==> src/rtl/montador_senha.sv <==
// montador_senha: collects keypad digits into a senhaPac_t for the verifier.
// Optional backspace key (0xC) enabled by defining MONTADOR_BACKSPACE_EN.
package montador_pkg;
    localparam int SENHA_DIGITS = 20;
    typedef struct packed {
        logic [SENHA_DIGITS-1:0][3:0] digits;
    } senhaPac_t;
endpackage

module montador_senha
    import montador_pkg::*;
#(
    parameter int MAX_DIGITS     = 20,
    parameter int MIN_DIGITS     = 4,
    parameter int TIMEOUT_CYCLES = 5000
) (
    input  logic       clk,
    input  logic       rst,
    input  logic       key_valid,
    input  logic [3:0] key_code,
    input  logic       done_in,
    output senhaPac_t  senha_out,
    output logic       valid_out,
    output logic [4:0] digit_count,
    output logic       key_drop
);

    localparam int IW = $clog2(TIMEOUT_CYCLES + 1);
    localparam logic [IW-1:0] TO_M1 = IW'(TIMEOUT_CYCLES - 1);
    localparam logic [4:0] MAXC = 5'(MAX_DIGITS);
    localparam logic [4:0] MINC = 5'(MIN_DIGITS);

    typedef enum logic [1:0] {
        COLETA,
        ENVIA,
        ESPERA
    } state_t;

    state_t        r_state;
    state_t        w_next_state;
    senhaPac_t     r_senha;
    senhaPac_t     w_senha;
    logic [4:0]    r_count;
    logic [4:0]    w_count;
    logic [IW-1:0] r_idle;
    logic [IW-1:0] w_idle;
    logic          r_valid;
    logic          r_drop;
    logic          w_drop;

    logic w_is_dig;
    logic w_is_clr;
    logic w_is_ent;
    logic w_is_bsp;
    logic w_is_bad;

    assign w_is_dig = (key_code <= 4'h9);
    assign w_is_clr = (key_code == 4'hA);
    assign w_is_ent = (key_code == 4'hB);
`ifdef MONTADOR_BACKSPACE_EN
    assign w_is_bsp = (key_code == 4'hC);
`else
    assign w_is_bsp = 1'b0;
`endif
    assign w_is_bad = ~(w_is_dig | w_is_clr | w_is_ent | w_is_bsp);

    // State register
    always_ff @(posedge clk) begin
        if (!rst) begin
            r_state <= COLETA;
        end else begin
            r_state <= w_next_state;
        end
    end

    // Next-state: enter with enough digits sends, done returns to collect
    always_comb begin
        w_next_state = r_state;
        unique case (r_state)
            COLETA: begin
                if (key_valid && w_is_ent && (r_count >= MINC)) begin
                    w_next_state = ENVIA;
                end
            end
            ENVIA: begin
                w_next_state = ESPERA;
            end
            ESPERA: begin
                if (done_in) begin
                    w_next_state = COLETA;
                end
            end
            default: begin
                w_next_state = COLETA;
            end
        endcase
    end

    // Buffer, count, idle timer and drop for the next cycle
    always_comb begin
        w_senha = r_senha;
        w_count = r_count;
        w_idle  = '0;
        w_drop  = 1'b0;
        unique case (r_state)
            COLETA: begin
                if (key_valid) begin
                    unique case (1'b1)
                        w_is_dig: begin
                            if (r_count < MAXC) begin
                                w_senha.digits[r_count] = key_code;
                                w_count = r_count + 5'd1;
                            end else begin
                                w_drop = 1'b1;
                            end
                        end
                        w_is_clr: begin
                            w_senha = '1;
                            w_count = '0;
                        end
                        w_is_ent: begin
                            if (r_count < MINC) begin
                                w_senha = '1;
                                w_count = '0;
                                w_drop  = 1'b1;
                            end
                        end
`ifdef MONTADOR_BACKSPACE_EN
                        w_is_bsp: begin
                            if (r_count != 5'd0) begin
                                w_senha.digits[r_count - 5'd1] = 4'hF;
                                w_count = r_count - 5'd1;
                            end else begin
                                w_drop = 1'b1;
                            end
                        end
`endif
                        w_is_bad: begin
                            w_drop = 1'b1;
                        end
                        default: begin
                            w_drop = 1'b1;
                        end
                    endcase
                end else if (r_count != 5'd0) begin
                    if (r_idle >= TO_M1) begin
                        w_senha = '1;
                        w_count = '0;
                    end else begin
                        w_idle = r_idle + 1'b1;
                    end
                end
            end
            ENVIA: begin
                w_drop = key_valid;
            end
            ESPERA: begin
                w_drop = key_valid;
                if (done_in) begin
                    w_senha = '1;
                    w_count = '0;
                end
            end
            default: begin
                w_senha = '1;
                w_count = '0;
            end
        endcase
    end

    // Registered outputs; valid is high exactly while in ENVIA
    always_ff @(posedge clk) begin
        if (!rst) begin
            r_senha <= '1;
            r_count <= '0;
            r_idle  <= '0;
            r_valid <= 1'b0;
            r_drop  <= 1'b0;
        end else begin
            r_senha <= w_senha;
            r_count <= w_count;
            r_idle  <= w_idle;
            r_valid <= (w_next_state == ENVIA);
            r_drop  <= w_drop;
        end
    end

    assign senha_out   = r_senha;
    assign digit_count = r_count;
    assign valid_out   = r_valid;
    assign key_drop    = r_drop;

endmodule
==> config.mk <==
export PLATFORM = ihp-sg13g2
export DESIGN_NAME = montador_senha
export DESIGN_NICKNAME = d
export VERILOG_FILES = /design/src/rtl/montador_senha.sv
export SDC_FILE = /design/constraint.sdc
export NUM_CORES = 1
export LEC_CHECK = 0
export ABC_AREA = 0
export BUFFER_PORTS_ARGS = -buffer_cell sg13g2_buf_2
export CORE_AREA = 24 24 163 166
export CTS_CLUSTER_SIZE = 4
export DETAILED_ROUTE_END_ITERATION = 10
export DIE_AREA = 0 0 187 190
export GPL_TIMING_DRIVEN = 0
export HOLD_SLACK_MARGIN = 0.1
export PLACE_DENSITY = 0.72
export SLEW_MARGIN = 20
export SYNTH_ARGS = -nofsm -noshare
export SYNTH_HDL_FRONTEND = slang
export SYNTH_SLANG_ARGS = --single-unit
==> constraint.sdc <==
create_clock -name clk -period 2.7 [get_ports clk]
set_input_delay 0 -clock clk [delete_from_list [all_inputs] [get_ports clk]]
set_output_delay 0 -clock clk [all_outputs]
set_load 0.02 [all_outputs]
==> impl_metrics.csv, run 1 <==
group,metric,value,unit
drt,drt_pass1_iterations,4,
cts,holdBufCountCts,7,
yosys,synthDominantAreaCellType,"dfrbpq_1",
die,die_h,190,um
sta,slew_viol_final,0,
global_route,grt-ovfl-total,0,
yosys,synth_cells,522,
sta,skew,0.0116,ns
die,dieWidth,187,um
die,rows,36,
drt,routed_via_density,5.91,
global_route,busiest_layer,"Metal2",
drt,routed_wl,21.9,mm
setup_path,r2r_cells,13,
finish,design_area,0.0122,mm2
job,maxCapViolCount,0,
cts,htreeDepth,4,
finish,antenna_cells,0,
worst_hold_path,hold_start,"key_code[1]",
global_route,grt_max_degree,17,
die,start_util,0.498,
drt,wl_metal2,11.4,mm
global_route,grtUsagemetal3,0.126,
setup_path,critPathArrivalTime,2.54,ns
setup_path,regToRegStartpoint,"digit_count[4]",
drt,dr_wl_metal4,1.12,mm
cts,clk_pin_slew_worst_paths,0.03,ns
die,nWellTaps,0,
die,core_area,0.0189,mm2
global_route,first_global_vias,4674,
drt,vias,4666,
setup_path,r2r_end,"senha_out[25]",
sta,max_slew_margin,0.855,
placement,placed_area,0.0112,mm2
power,p_leak,498,nW
sta,holdWs,0.143,ns
yosys,ys_seq_area_frac,0.527,
finish,fin_util,0.644,
sta,setup_tns,0,ns
placement,numPortBuffers,92,
worst_hold_path,holdPathStages,4,
drt,first_iter_violations,362,
yosys,synth_top_area_frac,0.527,
finish,drive_gt1_frac,0.175,
cts,ctsResizeCount,0,
yosys,synth_flop_cell,"dfrbpq_1",
status,violations,"max-fanout violations",
yosys,syn_avg_cell_area,18.0,um2
global_route,gr-usage-metal2,0.212,
setup_path,cp-end-kind,"register",
worst_hold_path,hp-class,"primary input to register",
sta,worst_slew_pin_slew,0.364,ns
setup_path,crit_type,"register to register",
global_route,grt_use_metal4,0.00485,
global_route,grt_pass1_wl,33.2,mm
setup_path,r2r_slack,0.34,ns
cts,cts_setup_buffers,0,
sta,fin_crit_sh,0.876,
sta,max_freq,0.423,GHz
yosys,synth_area,0.00939,mm2
placement,hpwl,17.7,mm
sta,rsz0062_at_grt,"false",
finish,area_delta_synth_final,29.5,%
setup_path,crit_required,2.88,ns
power,powerDensity,286,mW/mm2
yosys,synth-seq-cells,101,
yosys,synth.area.top_cells,"dfrbpq_1 53%, mux2_1 7.9%, nor2_1 4.8%",
global_route,grt_use_total,0.0836,
cts,numCtsBuffers,17,
cts,clockBufferDepth,2,
cts,cts_tree,"built",
die,top_level_ports,95,
worst_hold_path,min_to,"senha_out[57]",
status,status,"complete, but fails checks",
drt,wl_per_cell,27.8,um
cts,insertion_delay,0.30,ns
sta,fin_crit,2.36,ns
global_route,antenna_found_initial,0,
setup_path,crit_fanout,8,
sta,fanout_violations,1,
cts,cts_num_sinks,101,
drt,antenna_left,0,
power,total_power,3.47,mW
placement,gp_congestion,0.502,
setup_path,start_kind,"register",
drt,drc_errors,0,
yosys,synth_cell_types,33,
sta,setup-violations-final,0,
finish,finalNetCount,788,
finish,nFillCells,952,
die,fp.dieArea,0.0355,mm2
sta,hold_viol_final,0,
cts,root_buffer,"buf_8",
yosys,yosysWarnings,1,
power,ir_drop,6.91,mV
drt,dr_wl_metal3,9.34,mm
[cell families (layout without fill, tap and decap cells)]
logic type                count (synthesis)  after routing  share of synthesized area
other                                     1            101                   0.000773
buffers and inverters                    74            241                     0.0730
muxes                                    41             41                     0.0792
and+or+nand+nor                         195            195                      0.185
xor gates and xnor gates                 11             11                     0.0170
AOI/OAI and AO/OA                        99             99                      0.118
DFF                                     101            101                      0.527
[final cells by class]
| class | count | area, um2 | share of cell area |
|---|---|---|---|
| Sequential cell | 101 | 4950 | 0.407 |
| Multi-Input combinational cell | 346 | 3750 | 0.308 |
| Inverter | 26 | 142 | 0.0116 |
| Buffer | 48 | 544 | 0.0447 |
| Tie cell | 101 | 733 | 0.0603 |
| Clock buffer | 17 | 749 | 0.0616 |
| Clock inverter | 11 | 59.9 | 0.00492 |
| Timing Repair Buffer | 139 | 1240 | 0.102 |
[power breakdown]
group | internal (mW) | total, mW | switching (mW)
registers | 1.89 | 1.90 | 0.00865
logic | 0.0923 | 0.228 | 0.136
clock network | 0.899 | 1.34 | 0.445
[worst max-delay path: stages (launching register included)]
cell and delay, ns:
dfrbpq_1 0.19, buf_8 0.08, buf_1 0.16, nor2_1 0.18
buf_8 0.12, buf_1 0.16, a221oi_1 0.11, a21o_1 0.14
buf_8 0.08, buf_1 0.18, buf_16 0.13, buf_1 0.15
o21ai_1 0.34, mux2_1 0.23
[state kept, by name, indices dropped and copies added (netlist names)]
name and count:
r_state 2, key_drop 1, r_idle 13, senha_out 80, digit_count 5
[cell usage after synthesis (all sizes together), types with 7 or more instances]
master / instances
a21oi: 10
a221oi: 23
a22oi: 38
buf: 48
dfrbpq: 101
inv: 26
mux2: 41
nand2: 16
nand2b: 46
nand3: 19
nand3b: 8
nand4: 12
nor2: 62
nor2b: 8
nor3: 7
o21ai: 24
[cells in the final DEF (no fill, tap or decap), drive strengths merged, types with 8 or more instances in the layout]
master  Yosys  final
o21ai      24     24
tiehi       1    101
nand3      19     19
nor2b       8      8
a21oi      10     10
dfrbpq    101    101
nand4      12     12
nor2       62     62
buf        48    197
nand2      16     16
nand3b      8      8
a22oi      38     38
nand2b     46     46
inv        26     37
a221oi     23     23
mux2       41     41
[per-layer routing]
| metal | part of all wire | vias to the layer above |
|---|---|---|
| Metal5 | 0.0036 | - |
| Metal3 | 0.43 | 186 |
| Metal4 | 0.051 | 7 |
| Metal1 | - | 2337 |
| Metal2 | 0.52 | 2136 |
[how the worst max path moves through the flow]
stage	from	end	slack, ns	cells after the start
floorplan	digit_count[4]	senha_out[1]	1.28	9
global placement	digit_count[1]	senha_out[27]	1.06	8
detailed placement	digit_count[4]	senha_out[25]	0.32	13
CTS	digit_count[4]	senha_out[25]	0.31	13
global route	digit_count[4]	senha_out[25]	0.11	13
finish	digit_count[4]	senha_out[25]	0.34	13
[through the flow]
stage | setup slack, ns | std cells
after floorplan | 1.28 | 622
after detailed placement | 0.324 | 754
after global routing | 0.112 | 789
final | 0.336 | 789
after global placement | 1.06 | 714
after CTS | 0.313 | 789
No activity file was read; power rests on OpenSTA's default activity.
==> inputs of run 2 (changes only) <==
--- a/config.mk
+++ b/config.mk
@@ -5,15 +5,15 @@
 export SDC_FILE = /design/constraint.sdc
 export NUM_CORES = 1
 export LEC_CHECK = 0
-export ABC_AREA = 0
+export ABC_AREA = 1
 export BUFFER_PORTS_ARGS = -buffer_cell sg13g2_buf_2
-export CORE_AREA = 24 24 163 166
+export CORE_AREA = 24 24 160 163
 export CTS_CLUSTER_SIZE = 4
 export DETAILED_ROUTE_END_ITERATION = 10
-export DIE_AREA = 0 0 187 190
+export DIE_AREA = 0 0 184 187
 export GPL_TIMING_DRIVEN = 0
 export HOLD_SLACK_MARGIN = 0.1
-export PLACE_DENSITY = 0.72
+export PLACE_DENSITY = 0.73
 export SLEW_MARGIN = 20
 export SYNTH_ARGS = -nofsm -noshare
 export SYNTH_HDL_FRONTEND = slang
==> run 2 against run 1 <==
- the flow still finishes with violations (max-fanout violations)
- via count is 5.1% higher
- cell area is 4.5% lower
- global-route usage is 0.41 points higher
- sequential cell count stayed put
- worst setup slack better by 0.091 ns
- core utilization is 1.6 points lower
- non-clock buffer count is 4 higher
- synthesized cell count is 6.9% higher
- cell count is 5.6% higher
- fmax is 4.0% higher
==> impl_metrics.csv, run 2 <==
group,metric,value,unit
global_route,first_global_vias,5009,
status,status,"complete, but fails checks",
finish,largest_reg_flops,80,
placement,numPortBuffers,94,
drt,first_iter_violations,352,
finish,drive_gt1_frac,0.180,
die,rows,36,
yosys,post-synth-top-count-cell,"nand3_1",
yosys,synth_area,0.00910,mm2
die,die_h,187,um
sta,fin_crit_sh,0.842,
yosys,synth_commonest_cells,"105 x nand3_1, 101 x dfrbpq_1, 98 x nand2_1, 81 x nand4_1, 32 x nor2_1",
finish,antenna_cells,0,
setup_path,cpMostUsedCell,"buf_1",
setup_path,start_kind,"primary input",
yosys,synth.area.top_cells,"dfrbpq_1 54%, nand3_1 10%, nand4_1 9.7%",
job,maxCapViolCount,0,
sta,skew,0.00380,ns
finish,final_cell_mix,"105 x nand3_1, 101 x dfrbpq_1, 101 x tiehi",
cts,insertion_delay,0.34,ns
finish,area_delta_synth_final,27.6,%
placement,hpwl,17.5,mm
drt,routed_wl,21.8,mm
yosys,synth-seq-cells,101,
power,total_power,3.28,mW
yosys,synthDominantAreaCellType,"dfrbpq_1",
global_route,antenna_found_initial,0,
yosys,syn_avg_cell_area,16.3,um2
yosys,synth_cells,558,
status,violations,"max-fanout violations",
cts,cts_num_sinks,101,
setup_path,crit_required,2.92,ns
worst_hold_path,hold_start,"r_idle[0]",
setup_path,regToRegStartpoint,"digit_count[2]",
cts,holdBufCountCts,11,
setup_path,crit_type,"primary input to register",
sta,rsz0062_at_grt,"false",
setup_path,crit_fanout,8,
setup_path,crit_path_max_incr_delay,0.38,ns
power,p_leak,490,nW
yosys,synth_cell_types,26,
power,ir_drop,3.38,mV
sta,max_freq,0.440,GHz
global_route,grt_max_degree,17,
sta,fanout_violations,1,
sta,hold_viol_final,0,
drt,vias,4904,
cts,htreeDepth,4,
setup_path,critPathSlowestCell,"dlygate4sd3_1",
cts,root_buffer,"buf_4",
yosys,yosysWarnings,1,
die,nWellTaps,0,
power,powerDensity,283,mW/mm2
cts,ctsResizeCount,0,
yosys,synth_top_area_frac,0.544,
cts,clockBufferDepth,2,
die,top_level_ports,95,
drt,wl_per_cell,26.2,um
global_route,grt_use_total,0.0877,
cts,clk_pin_slew_worst_paths,0.04,ns
placement,gp_congestion,0.544,
drt,drt_pass1_iterations,5,
sta,worst_slew_pin_slew,0.346,ns
drt,antenna_left,0,
worst_hold_path,hp-class,"register to register",
setup_path,critPathArrivalTime,2.50,ns
finish,finalNetCount,832,
cts,cts_setup_buffers,0,
die,start_util,0.492,
drt,drc_errors,0,
die,fp.dieArea,0.0344,mm2
setup_path,startpoint,"key_code[1]",
sta,fin_crit,2.27,ns
finish,layout_commonest_cell,"nand3_1",
die,dieWidth,184,um
setup_path,r2r_cells,13,
cts,numCtsBuffers,17,
cts,cts_tree,"built",
sta,slew_viol_final,0,
setup_path,cp_cell_sequence,"dlygate4sd3_1, buf_2, nand2_1, inv_1, nand2_1, dlygate4sd3_1, nor2_1, inv_1, nor3_1, nor2_2, buf_8, buf_1, buf_8, buf_1, buf_4, buf_1, nand4_1, nand3_1",
yosys,ys_seq_area_frac,0.544,
sta,setup-violations-final,0,
sta,max_slew_margin,0.862,
global_route,grt_pass1_wl,34.1,mm
sta,setup_tns,0,ns
die,core_area,0.0185,mm2
global_route,grt-ovfl-total,0,
setup_path,cp-end-kind,"register",
yosys,synth_flop_cell,"dfrbpq_1",
drt,routed_via_density,5.89,
worst_hold_path,holdPathStages,1,
run 2: worst paths after layout:
| kind | endpoint | slack [ns] |
|---|---|---|
| max reg2reg | senha_out[15] | 0.61 |
| max | senha_out[15] | 0.43 |
| min | r_idle[0] | 0.28 |
| min reg2reg | r_idle[0] | 0.28 |
run 2: kinds of logic after synthesis:
kind of cell	share of synthesized area
compound gates	0.0309
buf+inv	0.0787
flops	0.544
simple gates	0.346
other cells	0.000797
run 2: stage by stage:
stage | setup WS [ns] | hold slack [ns] | cells | area (um2) | util
2_1_floorplan | 1.49 | 0.0875 | 658 | 9830 | -
3_3_place_gp | 1.38 | 0.180 | 752 | 10700 | 0.578
3_5_place_dp | 0.647 | 0.190 | 794 | 11000 | 0.594
4_1_cts | 0.485 | 0.273 | 833 | 11600 | 0.628
5_1_grt | 0.327 | 0.303 | 833 | 11600 | 0.628
6_report | 0.427 | 0.283 | 833 | 11600 | 0.628
run 2: critical path: cells and delay by family:
kind / cells / cell delay [ns]
buf+inv: 11 / 1.94
simple gates: 7 / 0.56
run 2: routing by layer:
metal / routed length [um] / global-route usage
Metal2: 11100 / 0.222
Metal3: 9510 / 0.136
Metal4: 1190 / 0.00440
Metal5: 0 / 0
run 2: final cells by class:
cell class,instances,area (um2)
Multi-Input combinational cell,384,3430
Tie cell,101,733
Clock inverter,11,59.9
Inverter,28,165
Sequential cell,101,4950
Buffer,44,552
Timing Repair Buffer,147,1340
Clock buffer,17,392
Fill cell,971,6870
run 2: report_power, final:
part / switching, mW / internal (mW)
registers: 0.0329 / 2.01
logic: 0.259 / 0.144
clock network: 0.376 / 0.460
total: 0.668 / 2.61
==> inputs of run 3 (changes only) <==
--- a/config.mk
+++ b/config.mk
@@ -5,15 +5,15 @@
 export SDC_FILE = /design/constraint.sdc
 export NUM_CORES = 1
 export LEC_CHECK = 0
-export ABC_AREA = 1
+export ABC_AREA = 0
 export BUFFER_PORTS_ARGS = -buffer_cell sg13g2_buf_2
-export CORE_AREA = 24 24 160 163
+export CORE_AREA = 24 24 163 166
 export CTS_CLUSTER_SIZE = 4
 export DETAILED_ROUTE_END_ITERATION = 10
-export DIE_AREA = 0 0 184 187
+export DIE_AREA = 0 0 187 190
 export GPL_TIMING_DRIVEN = 0
 export HOLD_SLACK_MARGIN = 0.1
-export PLACE_DENSITY = 0.73
+export PLACE_DENSITY = 0.75
 export SLEW_MARGIN = 20
 export SYNTH_ARGS = -nofsm -noshare
 export SYNTH_HDL_FRONTEND = slang
==> constraint.sdc (replaced) <==
create_clock -name clk -period 1.9 [get_ports clk]
set_input_delay 0 -clock clk [delete_from_list [all_inputs] [get_ports clk]]
set_output_delay 0 -clock clk [all_outputs]
set_load 0.02 [all_outputs]
==> run 3 against run 2 <==
- the run still ends with max-fanout violations unresolved
- cell count fell by 3.1%
- die area grew 3.3%
- highest routed layer is now Metal5
- sequential power increased by 32%
- critical path depth down 4
- combinational power down 15%
- sequential share of layout area decreased by 2.6 points
- worst setup slack lost 0.31 ns
- first-iteration DRC count is 11% higher
- via count down 4.0%
- sequential cell count is the same
- cell area increased by 6.4%
==> impl_metrics.csv, run 3 (synthesized netlist as in run 1, its figures left out) <==
group,metric,value,unit
power,ir_drop,10.8,mV
sta,max_slew_margin,0.842,
finish,final_cells,807,
drt,routed_wl,22.0,mm
die,nWellTaps,0,
drt,drc_errors,0,
placement,dp.cells,754,
sta,slew_viol_final,0,
cts,insertion_delay,0.30,ns
die,start_util,0.498,
setup_path,start_kind,"register",
finish,antenna_cells,0,
worst_hold_path,holdPathStages,5,
finish,nFillCells,936,
global_route,grt-ovfl-total,0,
drt,dr_wl_metal3,8.98,mm
placement,pre_cts_ws,-0.533,ns
drt,vias,4710,
worst_hold_path,hold_start,"key_code[3]",
setup_path,cp-end-kind,"register",
global_route,grt_use_total,0.0848,
sta,hold_viol_final,0,
drt,antenna_left,0,
global_route,first_global_vias,4754,
power,p_seq_frac,0.546,
placement,numPortBuffers,92,
sta,fanout_violations,1,
sta,skew,0.0132,ns
drt,routed_via_density,5.84,
die,core_area,0.0189,mm2
status,status,"complete, but fails checks",
sta,setup-violations-final,0,
cts,htreeDepth,4,
finish,largest_reg_flops,80,
cts,cts_num_sinks,101,
global_route,grt_pass1_wl,33.8,mm
cts,clockBufferDepth,2,
cts,cts_tree,"built",
power,comb_power_share,0.069,
global_route,grt_max_degree,17,
die,dieWidth,187,um
cts,numCtsBuffers,17,
drt,routed.top_layer,"Metal5",
setup_path,crit_required,2.08,ns
drt,drt_pass1_iterations,5,
die,fp.dieArea,0.0355,mm2
die,rows,36,
job,maxCapViolCount,0,
cts,root_buffer,"buf_8",
finish,drive_gt1_frac,0.197,
sta,worst_slew_pin_slew,0.397,ns
power,p_clk_frac,0.384,
setup_path,critPathArrivalTime,1.97,ns
sta,max_freq,0.559,GHz
power,powerDensity,400,mW/mm2
sta,fin_ws,0.112,ns
finish,layout_commonest_cell,"buf_2",
finish,finalNetCount,806,
die,top_level_ports,95,
power,netSwitchingFraction,0.169,
sta,fin_crit_sh,0.941,
power,p_int,4.11,mW
drt,wl_metal2,11.9,mm
sta,fin_crit,1.79,ns
finish,final_cell_mix,"116 x buf_2, 101 x dfrbpq_1, 101 x tiehi",
setup_path,startpoint,"digit_count[0]",
cts,clk_pin_slew_worst_paths,0.03,ns
drt,wl_per_cell,27.3,um
power,switchingPower,0.836,mW
setup_path,r2r_cells,14,
worst_hold_path,hp-class,"primary input to register",
power,p_leak,490,nW
setup_path,regToRegStartpoint,"digit_count[0]",
status,violations,"max-fanout violations",
setup_path,crit_type,"register to register",
die,die_h,190,um
placement,hpwl,17.5,mm
finish,area_delta_synth_final,31.6,%
drt,first_iter_violations,389,
setup_path,crit_fanout,8,
placement,gp_congestion,0.503,
drt,dr_wl_metal4,994,um
global_route,antenna_found_initial,0,
run 3: changes by cell type in the layout (fill, tap and decap cells not counted), sizes merged, moves of 15 or more:
cell    change
buf        +20
nand4      -69
nand3      -86
nor3       -15
a22oi      +37
a221oi     +23
nor2       +27
mux2       +41
nand2b     +42
nand2      -87
run 3: metal layers:
| metal | GRT usage | vias to the layer above |
|---|---|---|
| Metal2 | 0.221 | 2126 |
| Metal3 | 0.126 | 200 |
| Metal4 | 0.00174 | 20 |
| Metal5 | 0 | - |
| Metal1 | - | 2364 |
run 3: worst max-delay path, cell delays in order, from the launching register on:
cell,delay [ns]
dfrbpq_1,0.19
buf_8,0.08
buf_4,0.09
nor2_2,0.10
buf_8,0.10
buf_4,0.11
a221oi_1,0.07
a21o_1,0.14
buf_8,0.08
buf_4,0.11
buf_16,0.09
buf_4,0.09
o21ai_1,0.12
buf_2,0.13
mux2_1,0.17
run 3: area by class of cell:
class | instances | area, um2 | area share
buffer | 48 | 544 | 0.0440
clock buffer | 17 | 749 | 0.0606
clock inverter | 11 | 59.9 | 0.00484
inverter | 26 | 142 | 0.0114
multi-input combinational | 346 | 3760 | 0.304
sequential | 101 | 4950 | 0.400
tie | 101 | 733 | 0.0593
timing repair buffer | 157 | 1430 | 0.116
run 3: final timing paths:
path,slack (ns),end
setup / recovery,0.11,senha_out[31]
hold / removal,0.11,digit_count[4]
setup reg to reg,0.11,senha_out[31]
hold reg to reg,0.32,r_idle[12]
run 3: what timing repair did:
action	4_1_cts	5_1_grt
hold buffers	5	0
endpoints found under the hold margin	8	0
resized for setup	6	11
setup buffers	16	4
pin swaps	9	4
setup endpoints to repair	70	54
run 3: power by group through the flow:
stage	registers (mW)	logic [mW]	clock network (mW)
6_report	2.70	0.344	1.90
5_1_grt	2.70	0.375	2.01
4_1_cts	2.70	0.329	1.93
3_5_place_dp	2.73	0.311	0
3_3_place_gp	2.72	0.291	0
2_1_floorplan	2.74	0.190	0
run 3: through the flow:
step / setup TNS, ns / utilization / total power, mW / hold slack [ns] / instance area (um2)
2_1_floorplan: 0 / - / 2.93 / 0.156 / 10100
3_3_place_gp: 0 / 0.580 / 3.01 / 0.234 / 11000
3_5_place_dp: -16.79 / 0.596 / 3.04 / 0.180 / 11200
4_1_cts: 0 / 0.650 / 4.96 / 0.102 / 12300
5_1_grt: -0.0155 / 0.655 / 5.09 / 0.144 / 12400
6_report: 0 / 0.655 / 4.95 / 0.109 / 12400
